[src/rtl/axis_output_manager.sv]
// Request queue and header builder feeding the AXI-stream BRAM DMA top; one packet in flight at a time.
// Latency: push into an empty idle queue -> send_header 3 cycles later. Backpressure: req_ready low while the queue is full.
// Build option AXIS_OM_CHECKSUM_EN: header_word_4 carries an XOR checksum of the other words instead of the BRAM count.

module axis_om_fifo #(
    parameter int WIDTH = 8,
    parameter int DEPTH = 4
) (
    input  logic             i_clk,
    input  logic             i_rst,
    input  logic             i_push,
    input  logic [WIDTH-1:0] i_push_dat,
    input  logic             i_pop,
    output logic [WIDTH-1:0] o_head_dat,
    output logic             o_full,
    output logic             o_empty
);
    localparam int AW = (DEPTH > 1) ? $clog2(DEPTH) : 1;

    logic [WIDTH-1:0] r_mem [DEPTH];
    logic [AW:0]      r_wptr;
    logic [AW:0]      r_rptr;
    logic             w_push;
    logic             w_pop;

    // Extra pointer bit distinguishes full from empty when the indices match.
    assign o_full     = (r_wptr[AW] != r_rptr[AW]) && (r_wptr[AW-1:0] == r_rptr[AW-1:0]);
    assign o_empty    = (r_wptr == r_rptr);
    assign w_push     = i_push && !o_full;
    assign w_pop      = i_pop && !o_empty;
    assign o_head_dat = r_mem[r_rptr[AW-1:0]];

    always_ff @(posedge i_clk) begin
        if (w_push) begin
            r_mem[r_wptr[AW-1:0]] <= i_push_dat;
        end
    end

    always_ff @(posedge i_clk) begin
        if (i_rst) begin
            r_wptr <= '0;
            r_rptr <= '0;
        end else begin
            if (w_push) r_wptr <= r_wptr + 1'b1;
            if (w_pop)  r_rptr <= r_rptr + 1'b1;
        end
    end
endmodule

module axis_output_manager #(
    parameter int          REQ_DEPTH      = 4,
    parameter logic [15:0] NOTIFY_LEN     = 16'd4,
    parameter int          GAP_CYCLES     = 4,
    parameter int          TIMEOUT_CYCLES = 65535,
    parameter logic [15:0] SYNC_WORD      = 16'hC0DE
) (
    input  logic        aclk,
    input  logic        areset,
    input  logic        req_valid,
    output logic        req_ready,
    input  logic        req_type,
    input  logic [7:0]  req_layer_id,
    input  logic [2:0]  req_bram_end,
    input  logic [15:0] req_addr_count,
    output logic        send_header,
    output logic [15:0] header_word_0,
    output logic [15:0] header_word_1,
    output logic [15:0] header_word_2,
    output logic [15:0] header_word_3,
    output logic [15:0] header_word_4,
    output logic [15:0] header_word_5,
    output logic [2:0]  rd_bram_end,
    output logic [15:0] rd_addr_count,
    input  logic        read_done,
    output logic        busy,
    output logic [15:0] seq_num,
    output logic [15:0] pkts_sent,
    output logic        timeout_err,
    output logic        bad_req_err
);
    typedef struct packed {
        logic        typ;
        logic [7:0]  layer;
        logic [2:0]  bram_end;
        logic [15:0] count;
    } req_t;

    localparam logic [2:0] S_IDLE      = 3'd0;
    localparam logic [2:0] S_LOAD      = 3'd1;
    localparam logic [2:0] S_TRIGGER   = 3'd2;
    localparam logic [2:0] S_WAIT_DONE = 3'd3;
    localparam logic [2:0] S_GAP       = 3'd4;

    logic [2:0]  r_state;
    logic [15:0] r_cnt;
    logic [15:0] r_seq;

    req_t        w_req_in;
    req_t        w_head;
    logic        w_full;
    logic        w_empty;
    logic        w_accept;
    logic        w_bad;
    logic        w_push;
    logic        w_pop;

    logic [2:0]  w_ld_end;
    logic [15:0] w_ld_count;
    logic [3:0]  w_bcnt;
    logic [18:0] w_prod;
    logic [15:0] w_w1;
    logic [15:0] w_w2;
    logic [15:0] w_w3;
    logic [15:0] w_w4;
    logic [15:0] w_w5;

    assign w_req_in  = {req_type, req_layer_id, req_bram_end, req_addr_count};
    assign req_ready = !w_full;
    assign w_accept  = req_valid && !w_full;
    // A zero-length data request would stall the DMA top, so it is dropped here.
    assign w_bad     = w_accept && !req_type && (req_addr_count == 16'd0);
    assign w_push    = w_accept && !w_bad;
    assign w_pop     = (r_state == S_LOAD);
    assign busy      = (r_state != S_IDLE) || !w_empty;
    assign seq_num   = r_seq;

    axis_om_fifo #(
        .WIDTH ($bits(req_t)),
        .DEPTH (REQ_DEPTH)
    ) u_req_fifo (
        .i_clk      (aclk),
        .i_rst      (areset),
        .i_push     (w_push),
        .i_push_dat (w_req_in),
        .i_pop      (w_pop),
        .o_head_dat (w_head),
        .o_full     (w_full),
        .o_empty    (w_empty)
    );

    assign w_ld_end   = w_head.typ ? 3'd0 : w_head.bram_end;
    assign w_ld_count = w_head.typ ? NOTIFY_LEN : w_head.count;
    assign w_bcnt     = {1'b0, w_ld_end} + 4'd1;
    assign w_prod     = {15'd0, w_bcnt} * {3'd0, w_ld_count};
    assign w_w1       = w_head.typ ? 16'd2 : 16'd1;
    assign w_w2       = {8'h00, w_head.layer};
    assign w_w3       = r_seq + 16'd1;
    assign w_w5       = (w_prod[18:16] != 3'd0) ? 16'hFFFF : w_prod[15:0];
`ifdef AXIS_OM_CHECKSUM_EN
    assign w_w4       = SYNC_WORD ^ w_w1 ^ w_w2 ^ w_w3 ^ w_w5;
`else
    assign w_w4       = {12'd0, w_bcnt};
`endif

    always_ff @(posedge aclk) begin
        if (areset) begin
            r_state       <= S_IDLE;
            r_cnt         <= '0;
            r_seq         <= '0;
            send_header   <= 1'b0;
            header_word_0 <= '0;
            header_word_1 <= '0;
            header_word_2 <= '0;
            header_word_3 <= '0;
            header_word_4 <= '0;
            header_word_5 <= '0;
            rd_bram_end   <= '0;
            rd_addr_count <= '0;
            pkts_sent     <= '0;
            timeout_err   <= 1'b0;
        end else begin
            send_header <= 1'b0;
            case (r_state)
                S_IDLE: begin
                    if (!w_empty) r_state <= S_LOAD;
                end
                S_LOAD: begin
                    header_word_0 <= SYNC_WORD;
                    header_word_1 <= w_w1;
                    header_word_2 <= w_w2;
                    header_word_3 <= w_w3;
                    header_word_4 <= w_w4;
                    header_word_5 <= w_w5;
                    rd_bram_end   <= w_ld_end;
                    rd_addr_count <= w_ld_count;
                    r_state       <= S_TRIGGER;
                end
                S_TRIGGER: begin
                    send_header <= 1'b1;
                    r_seq       <= w_w3;
                    r_cnt       <= '0;
                    r_state     <= S_WAIT_DONE;
                end
                S_WAIT_DONE: begin
                    if (read_done) begin
                        pkts_sent <= pkts_sent + 16'd1;
                        r_cnt     <= '0;
                        r_state   <= S_GAP;
                    end else if (r_cnt == 16'(TIMEOUT_CYCLES - 1)) begin
                        timeout_err <= 1'b1;
                        r_cnt       <= '0;
                        r_state     <= S_GAP;
                    end else begin
                        r_cnt <= r_cnt + 16'd1;
                    end
                end
                S_GAP: begin
                    // Quiet period lets the DMA top drop its auto-trigger latch before the next header.
                    if (r_cnt == 16'(GAP_CYCLES - 1)) begin
                        r_cnt   <= '0;
                        r_state <= S_IDLE;
                    end else begin
                        r_cnt <= r_cnt + 16'd1;
                    end
                end
                default: r_state <= S_IDLE;
            endcase
        end
    end

    always_ff @(posedge aclk) begin
        if (areset) begin
            bad_req_err <= 1'b0;
        end else if (w_bad) begin
            bad_req_err <= 1'b1;
        end
    end
endmodule

[config.mk]
export PLATFORM = ihp-sg13g2
export DESIGN_NAME = axis_output_manager
export DESIGN_NICKNAME = d
export VERILOG_FILES = /design/src/rtl/axis_output_manager.sv
export SDC_FILE = /design/constraint.sdc
export NUM_CORES = 1
export LEC_CHECK = 0
export ABC_AREA = 1
export BUFFER_PORTS_ARGS = -buffer_cell sg13g2_buf_2
export CORE_MARGIN = 20
export CORE_UTILIZATION = 41
export DETAILED_ROUTE_END_ITERATION = 8
export HOLD_SLACK_MARGIN = 0.03
export PLACE_DENSITY_LB_ADDON = 0.25
export SLEW_MARGIN = 20
export SYNTH_ARGS = -nofsm -noshare
export SYNTH_HDL_FRONTEND = slang
export SYNTH_HIERARCHICAL = 1
export SYNTH_SLANG_ARGS = --single-unit
[constraint.sdc]
create_clock -name aclk -period 9.5 [get_ports aclk]
set_clock_uncertainty 0.2 [all_clocks]
set_input_delay 2.85 -clock aclk [delete_from_list [all_inputs] [get_ports aclk]]
set_output_delay 2.85 -clock aclk [all_outputs]
set_load 0.02 [all_outputs]
==> impl_metrics.env, run 1 <==
export IMPL_cts_clk_slew_worst_paths_ns=0.03
export IMPL_grt_pass1_wl_microns=77560
export IMPL_clock_path_buffers=3
export IMPL_powerDensity_nw_per_um2=131.4
export IMPL_nets=2174
export IMPL_slew_headroom_pct=73.69
export IMPL_taps=0
export IMPL_path_class="in2reg"
export IMPL_tns_ns=0
export IMPL_tightestPinTransition_ns=0.6596
export IMPL_cts_tree="built"
export IMPL_wirelength_microns=50070
export IMPL_initial_utilization_pct=42.03
export IMPL_reg2reg_to="header_word_5[13]"
export IMPL_switching_power_mw=1.111
export IMPL_min_from="u_req_fifo/r_mem[0][25]"
export IMPL_ys_types=35
export IMPL_slowest_stage="and3_1"
export IMPL_whs_ns=0.08517
export IMPL_ios=184
export IMPL_critical_path_top_delay_family="buffers and inverters"
export IMPL_path_buf_inv=15
export IMPL_yosysWarningCount=4
export IMPL_p_int_mw=2.755
export IMPL_die_area_sq_um=82710
export IMPL_postCtsHoldBufs=0
export IMPL_hp_class="reg2reg"
export IMPL_grt_usage_pct=7.896
export IMPL_place_area_sq_um=27780
export IMPL_critPathArrivalTime_ns=4.78
export IMPL_dp_hpwl_microns=40200
export IMPL_min_to="u_req_fifo/r_mem[0][25]"
export IMPL_synth_avg_cell_area_sq_um=14.79
export IMPL_cp_max_fo=3
export IMPL_clock_power_share_pct=22.4
export IMPL_htreeDepth=3
export IMPL_vias=11510
export IMPL_drt_wirelength_per_cell_microns=23.37
export IMPL_cts_buffers=39
export IMPL_cts_resized=0
export IMPL_drtAntennaViolNets=0
export IMPL_drt_iter0_markers=550
export IMPL_clk_latency_ns=0.31
export IMPL_grt_pass1_vias=11950
export IMPL_slowest_delay_ns=0.14
export IMPL_die_w_microns=287.6
export IMPL_root_buffer="buf_8"
export IMPL_area_delta_synth_final_pct=17.15
export IMPL_fin_util_pct=49.24
export IMPL_ys_flop_type="dfrbpq_1"
export IMPL_r2r_setup_slack_ns=5.08
export IMPL_p_sw_share_pct=28.72
export IMPL_finalHoldViolations=0
export IMPL_combPwrFrac_pct=28.8
export IMPL_antenna_found_initial=0
export IMPL_max_cap_violations=0
export IMPL_critPathCaptureType="register"
export IMPL_hold_depth=2
export IMPL_p_seq_share_pct=48.8
export IMPL_fmax_mhz=208.1
export IMPL_outcome="finished, final reports clean"
export IMPL_via_per_inst=5.375
export IMPL_clock_sinks=240
export IMPL_fin_crit_sh_pct=50.59
export IMPL_setup_viol=0
export IMPL_ys_seq_area_share_pct=46.78
export IMPL_syn_inst=1699
export IMPL_firstDrtPassIters=5
export IMPL_core_area_sq_um=59800
export IMPL_cts_setup_buffers=0
export IMPL_grt_max_degree=9
export IMPL_crit_path_start_kind="primary input"
export IMPL_p_leak_nw=2025
export IMPL_drive_gt1_share_pct=16.29
export IMPL_fin_area_sq_um=29440
export IMPL_period_needed_ns=4.806
export IMPL_n_antenna_cell=0
export IMPL_row_count=64
export IMPL_ir_drop_uv=1917
export IMPL_critical_path_required_ns=9.47
export IMPL_portBuffers=141
export IMPL_syn_area_sq_um=25130
export IMPL_drv_fanout=0
export IMPL_globalplace_congestion=0.4868
export IMPL_grt_setup_unrepaired="no"
export IMPL_die_y_microns=287.6
export IMPL_synth_seq_cells=240
export IMPL_drc=0
export IMPL_overflow=0
export IMPL_slew_violations=0
export IMPL_reg2regPathDepth=33
[layer usage]
layer   track usage (%)  vias up  wire (microns)
Metal1                -     6310               -
Metal2            18.48     5035           25800
Metal3            13.55      166           23440
Metal4         0.005231        2             820
Metal5                0        -               5
[worst reg2reg max path: cells and delay by family (launching register included)]
| family | cells | stage delay, ns |
|---|---|---|
| compound gates | 3 | 0.63 |
| xor+xnor | 4 | 0.60 |
| buf+inv | 5 | 0.85 |
| flops | 1 | 0.29 |
| simple gates | 21 | 1.71 |
[stage by stage]
stage | setup WS, ns | total power, mW | std cells
floorplan | 4.720 | 2.699 | 1978
CTS | 4.725 | 3.896 | 2142
detailed placement | 4.461 | 3.024 | 2101
global placement | 4.474 | 3.003 | 2101
finish | 4.694 | 3.868 | 2142
global route | 4.368 | 4.083 | 2142
[layout by cell type (no fill, tap or decap), types with 28 or more instances in the layout]
cell type,count
buf_1,135
xor2_1,32
nor2b_1,44
nand2_2,148
a22oi_1,43
nand4_1,89
inv_1,159
buf_2,141
buf_16,32
nand3_1,28
nor2_1,108
o21ai_1,103
tiehi,240
xnor2_1,42
a21oi_1,161
nand2_1,237
tielo,42
dfrbpq_1,240
[sequential cells by signal (all words and copies together), names as in the netlist, named ones only]
| signal | cells |
|---|---|
| bad_req_err | 1 |
| header_word_0 | 1 |
| header_word_1 | 2 |
| header_word_2 | 8 |
| header_word_3 | 16 |
| header_word_4 | 4 |
| header_word_5 | 16 |
| pkts_sent | 16 |
| r_cnt | 16 |
| r_state | 3 |
| rd_addr_count | 16 |
| rd_bram_end | 3 |
| send_header | 1 |
| seq_num | 16 |
| timeout_err | 1 |
| u_req_fifo/r_mem | 112 |
| u_req_fifo/r_rptr | 3 |
| u_req_fifo/r_wptr | 3 |
[cell usage after synthesis (11+ instances only)]
cell,n,share of area (%)
nand2_1,237,6.8
nand3_1,28,1.0
nor3_1,24,0.87
a21oi_1,161,5.8
a21o_1,12,0.61
buf_2,15,0.54
a22oi_1,43,1.9
nor2b_2,12,0.61
or2_1,11,0.40
xnor2_1,42,2.4
nor2_1,108,3.1
inv_1,159,3.4
nand2_2,148,6.4
dfrbpq_1,240,47
and2_1,16,0.58
buf_8,12,1.1
o21ai_1,103,3.7
xor2_1,32,1.8
nor2b_1,44,1.6
buf_1,114,3.3
nand4_1,89,3.9
[power groups by stage]
| stage | clock, mW | sequential [mW] | combinational (mW) |
|---|---|---|---|
| after floorplan | 0 | 1.94 | 0.757 |
| after global placement | 0 | 1.90 | 1.11 |
| after detailed placement | 0 | 1.90 | 1.12 |
| after CTS | 0.877 | 1.89 | 1.13 |
| after global routing | 0.915 | 1.91 | 1.26 |
| final | 0.866 | 1.89 | 1.12 |
[logic make-up after synthesis]
group           Yosys count  synth area share, %
simple gates            740                26.24
compound gates          327                12.45
buf+inv                 315                10.17
flops                   240                46.78
xor+xnor                 74                4.274
other cells               3              0.08664
[how the worst max path moves through the flow]
stage	from	to	slack, ns	cells past startpoint
finish	read_done	pkts_sent[15]	4.69	32
CTS	read_done	pkts_sent[15]	4.72	32
global placement	read_done	pkts_sent[15]	4.47	32
global route	read_done	pkts_sent[15]	4.37	32
detailed placement	read_done	pkts_sent[15]	4.46	32
floorplan	read_done	pkts_sent[15]	4.72	31
[final cells by class]
type                            instances  area (sq um)
Fill cell                            3588         30360
Sequential cell                       240         11760
Multi-Input combinational cell       1141         10800
Timing Repair Buffer                  276          2259
Tie cell                              282          2047
Clock buffer                           41          1664
Inverter                              162         918.1
Note: power is estimated with default switching activity, not from simulation.
==> run 2, diff against run 1 <==
- ABC_AREA: 1 -> 0
- clock period: 9.5 -> 4.1 ns (I/O delays scaled with it)
==> impl_metrics.env, run 2 <==
export IMPL_grt_max_degree=9
export IMPL_ys_seq_area_share_pct=47.45
export IMPL_postCtsHoldBufs=0
export IMPL_fin_area_sq_um=29010
export IMPL_place_inst=1775
export IMPL_max_cap_violations=0
export IMPL_grt_setup_unrepaired="no"
export IMPL_taps=0
export IMPL_finalHoldViolations=0
export IMPL_fmax_mhz=271.0
export IMPL_clk_latency_ns=0.29
export IMPL_largest_reg_flops=112
export IMPL_crit_path_start_kind="register"
export IMPL_place_area_sq_um=27340
export IMPL_fin_util_pct=48.88
export IMPL_synth_top_cell_area_share_pct=47.45
export IMPL_syn_inst=1417
export IMPL_globalplace_congestion=0.5065
export IMPL_row_count=64
export IMPL_clock_sinks=240
export IMPL_syn_area_sq_um=24780
export IMPL_antenna_found_initial=0
export IMPL_n_antenna_cell=0
export IMPL_via_per_inst=5.718
export IMPL_outcome="finished, final reports clean"
export IMPL_ir_drop_uv=8501
export IMPL_drc=0
export IMPL_slew_headroom_pct=81.67
export IMPL_final_fill_count=3440
export IMPL_final_cell_mix="dfrbpq_1, tiehi, buf_2, nor2_1, nand2_1"
export IMPL_fin_ws_ns=0.4094
export IMPL_portBuffers=141
export IMPL_regArea_sq_um=11760
export IMPL_root_buffer="buf_8"
export IMPL_overflow=0
export IMPL_die_y_microns=285.8
export IMPL_critical_path_required_ns=4.05
export IMPL_ys_types=40
export IMPL_tightestPinTransition_ns=0.4595
export IMPL_final_cells=1816
export IMPL_place_ws_ns=0.4339
export IMPL_yosysWarningCount=4
export IMPL_multiInputGateArea_sq_um=11270
export IMPL_fin_crit_sh_pct=90.01
export IMPL_die_area_sq_um=81700
export IMPL_clock_path_buffers=3
export IMPL_ios=184
export IMPL_yosysMostFrequentCell="dfrbpq_1"
export IMPL_period_needed_ns=3.691
export IMPL_cts_tree="built"
export IMPL_setup_viol=0
export IMPL_drtAntennaViolNets=0
export IMPL_core_area_sq_um=59340
export IMPL_firstDrtPassIters=4
export IMPL_synth_area_top_cells="dfrbpq_1, mux2_1, mux4_1"
export IMPL_cts_setup_buffers=0
export IMPL_ys_flop_type="dfrbpq_1"
export IMPL_initial_utilization_pct=41.76
export IMPL_wirelength_microns=49540
export IMPL_whs_ns=0.08717
export IMPL_nets=1848
export IMPL_drv_fanout=0
export IMPL_htreeDepth=3
export IMPL_drt_wirelength_per_cell_microns=27.28
export IMPL_cts_resized=0
export IMPL_powerDensity_nw_per_um2=292.1
export IMPL_cts_buffers=39
export IMPL_synth_seq_cells=240
export IMPL_critPathArrivalTime_ns=3.64
export IMPL_path_class="reg2reg"
export IMPL_critPathCaptureType="register"
export IMPL_grt_pass1_wl_microns=74830
export IMPL_die_w_microns=285.8
export IMPL_dp_hpwl_microns=39120
export IMPL_synth_area_leader_cell="dfrbpq_1"
export IMPL_cp_max_fo=8
export IMPL_synth_avg_cell_area_sq_um=17.49
export IMPL_vias=10380
export IMPL_grt_usage_pct=7.817
export IMPL_drive_gt1_share_pct=11.89
export IMPL_p_leak_nw=2039
export IMPL_tns_ns=0
export IMPL_grt_pass1_vias=10780
export IMPL_hp_class="reg2reg"
export IMPL_area_delta_synth_final_pct=17.06
export IMPL_synthTopCellsByCount="dfrbpq_1, nor2_1, nand2_1, buf_1, mux2_1"
export IMPL_cts_clk_slew_worst_paths_ns=0.02
export IMPL_drt_iter0_markers=478
export IMPL_finalPower_mw=8.471
export IMPL_slew_violations=0
run 2: final cells by class:
type	instances	area share (%)
Clock buffer	41	5.736
Inverter	46	0.8633
Multi-Input combinational cell	966	38.87
Sequential cell	240	40.54
Tie cell	282	7.056
Timing Repair Buffer	241	6.944
run 2: critical path, stage by stage, from the launching register on:
cell and delay, ns:
dfrbpq_1 0.36, buf_1 0.37, mux4_1 0.36, buf_1 0.18
a22oi_1 0.19, or2_1 0.14, nor3_1 0.06, or4_1 0.20
a21oi_1 0.15, nor2_1 0.11, a21oi_1 0.10, a21oi_2 0.09
o21ai_1 0.25, nand3_1 0.14, and4_2 0.14, a21o_1 0.17
buf_1 0.17, a221oi_1 0.16
run 2: cells by family (layout without fill, tap and decap cells):
kind of cell	count (synthesis)	in the layout	share of synthesized area, %
AOI/OAI and AO/OA	206	206	8.361
xor gates and xnor gates	102	102	5.976
buffers and inverters	208	328	6.964
DFF	240	240	47.45
muxes	156	156	13.81
other	3	282	0.08788
and+or+nand+nor	502	502	17.35
run 2: path summary, 6_finish.rpt:
kind | start | to | slack, ns | depth (start not counted)
max | register | header_word_5[12] | 0.41 | 17
min | header_word_0[1] | header_word_0[1] | 0.09 | 2
max reg2reg | register | header_word_5[12] | 0.41 | 17
min reg2reg | header_word_0[1] | header_word_0[1] | 0.09 | 2
run 2: metal layers:
layer   vias to the layer above  wire length, microns  global-route usage [%]
Metal3                      175                 21390                   12.37
Metal4                        0                  1190                  0.2490
Metal1                     5524                     -                       -
Metal5                        -                     0                       0
Metal2                     4685                 26960                   19.40
run 2: where the power goes:
part           switching, mW  internal (mW)
Combinational           1.39          0.989
Clock                  0.696           1.29
Sequential             0.200           3.90
Total                   2.28           6.19
==> run 3, diff against run 2 <==
- PLACE_DENSITY: not set -> 0.64
- PLACE_DENSITY_LB_ADDON: 0.25 -> not set
==> impl_metrics.env, run 3 (synthesis gave the netlist of run 2 again) <==
export IMPL_slowest_stage="mux4_1"
export IMPL_final_cell_mix="dfrbpq_1, tiehi, buf_2, nor2_1, nand2_1"
export IMPL_fin_ws_ns=0.3732
export IMPL_place_area_sq_um=27360
export IMPL_critPathArrivalTime_ns=3.67
export IMPL_core_area_sq_um=59340
export IMPL_path_class="reg2reg"
export IMPL_hp_class="reg2reg"
export IMPL_slew_violations=0
export IMPL_grt_pass1_vias=10810
export IMPL_p_leak_nw=2035
export IMPL_reg2regPathDepth=16
export IMPL_powerDensity_nw_per_um2=291.8
export IMPL_wirelength_microns=49650
export IMPL_grt_max_degree=9
export IMPL_setup_viol=0
export IMPL_cts_tree="built"
export IMPL_globalplace_congestion=0.5043
export IMPL_grt_pass1_wl_microns=75160
export IMPL_fin_crit_sh_pct=90.90
export IMPL_r2r_setup_slack_ns=0.37
export IMPL_finalPower_mw=8.468
export IMPL_antenna_found_initial=0
export IMPL_vias=10510
export IMPL_cts_resized=0
export IMPL_slowest_delay_ns=0.35
export IMPL_ir_drop_uv=5729
export IMPL_cts_clk_slew_worst_paths_ns=0.03
export IMPL_period_needed_ns=3.727
export IMPL_drv_fanout=0
export IMPL_drtAntennaViolNets=0
export IMPL_overflow=0
export IMPL_cts_buffers=39
export IMPL_drt_wirelength_per_cell_microns=27.31
export IMPL_grt_setup_unrepaired="no"
export IMPL_area_delta_synth_final_pct=17.13
export IMPL_ios=184
export IMPL_die_w_microns=285.8
export IMPL_die_area_sq_um=81700
export IMPL_critical_path_required_ns=4.04
export IMPL_dp_hpwl_microns=39780
export IMPL_htreeDepth=3
export IMPL_portBuffers=141
export IMPL_path_common_cell="buf_1"
export IMPL_fin_area_sq_um=29020
export IMPL_endpoint="header_word_5[12]"
export IMPL_whs_ns=0.08677
export IMPL_firstDrtPassIters=4
export IMPL_place_ws_ns=0.3986
export IMPL_nets=1850
export IMPL_clk_latency_ns=0.29
export IMPL_reg2reg_to="header_word_5[12]"
export IMPL_drt_iter0_markers=483
export IMPL_crit_chain="mux4_1 -> buf_1 -> xor2_1 -> buf_1 -> nand4_1 -> nand2b_1 -> a221oi_1 -> a21oi_2 -> o21ai_1 -> a21oi_2 -> o21ai_1 -> nand3_1 -> and4_2 -> a21o_1 -> buf_1 -> a221oi_1"
export IMPL_largest_reg_flops=112
export IMPL_cp_max_fo=8
export IMPL_tns_ns=0
export IMPL_fmax_mhz=268.3
export IMPL_n_antenna_cell=0
export IMPL_outcome="finished, final reports clean"
export IMPL_cts_setup_buffers=0
export IMPL_critPathCaptureType="register"
export IMPL_drive_gt1_share_pct=11.94
export IMPL_postCtsHoldBufs=0
export IMPL_drc=0
export IMPL_slew_headroom_pct=78.69
export IMPL_finalHoldViolations=0
export IMPL_clock_sinks=240
export IMPL_root_buffer="buf_8"
export IMPL_crit_path_start_kind="register"
export IMPL_clock_path_buffers=3
export IMPL_initial_utilization_pct=41.76
export IMPL_taps=0
export IMPL_via_per_inst=5.778
export IMPL_row_count=64
export IMPL_grt_usage_pct=7.857
export IMPL_die_y_microns=285.8
export IMPL_tightestPinTransition_ns=0.5343
export IMPL_max_cap_violations=0
==> run 3: worst max-delay path: cells and delay by family, from the launching register on <==
family          cells  cell delay (ns)
flops               1             0.30
xor+xnor            1             0.31
compound gates      7             1.16
mux                 1             0.35
simple gates        4             0.66
buf+inv             3             0.57
==> run 3: power breakdown <==
group / internal (mW) / switching [mW] / total, mW
Combinational: 0.987 / 1.39 / 2.38
Clock: 1.29 / 0.682 / 1.98
Sequential: 3.90 / 0.209 / 4.11
==> run 3: how the worst min path moves through the flow <==
| stage | from | end | slack [ns] | depth (start not counted) |
|---|---|---|---|---|
| after detailed placement | timeout_err | timeout_err | 0.08 | 2 |
| after floorplan | r_cnt[6] | r_cnt[6] | 0.09 | 2 |
| after global placement | header_word_0[1] | header_word_0[1] | 0.08 | 2 |
| after CTS | timeout_err | timeout_err | 0.09 | 2 |
| final | timeout_err | timeout_err | 0.09 | 2 |
| after global routing | timeout_err | timeout_err | 0.11 | 2 |
==> run 3: layout make-up <==
class / instances / area (sq um)
Inverter: 46 / 250.4
Tie cell: 282 / 2047
Sequential cell: 240 / 11760
Fill cell: 3443 / 30320
Timing Repair Buffer: 243 / 2030
Multi-Input combinational cell: 966 / 11270
Clock buffer: 41 / 1664
==> run 3: through the flow <==
step / std cells / util (%)
CTS: 1818 / 48.91
floorplan: 1696 / -
finish: 1818 / 48.91
global placement: 1777 / 46.10
global route: 1818 / 48.91
detailed placement: 1777 / 46.10
==> run 3: per-layer routing <==
layer | share of wire, % | global-route usage [%] | wire [microns]
Metal5 | 0 | 0 | 0
Metal4 | 3.1 | 0.2225 | 1547
Metal3 | 43 | 12.31 | 21350
Metal2 | 54 | 19.69 | 26740
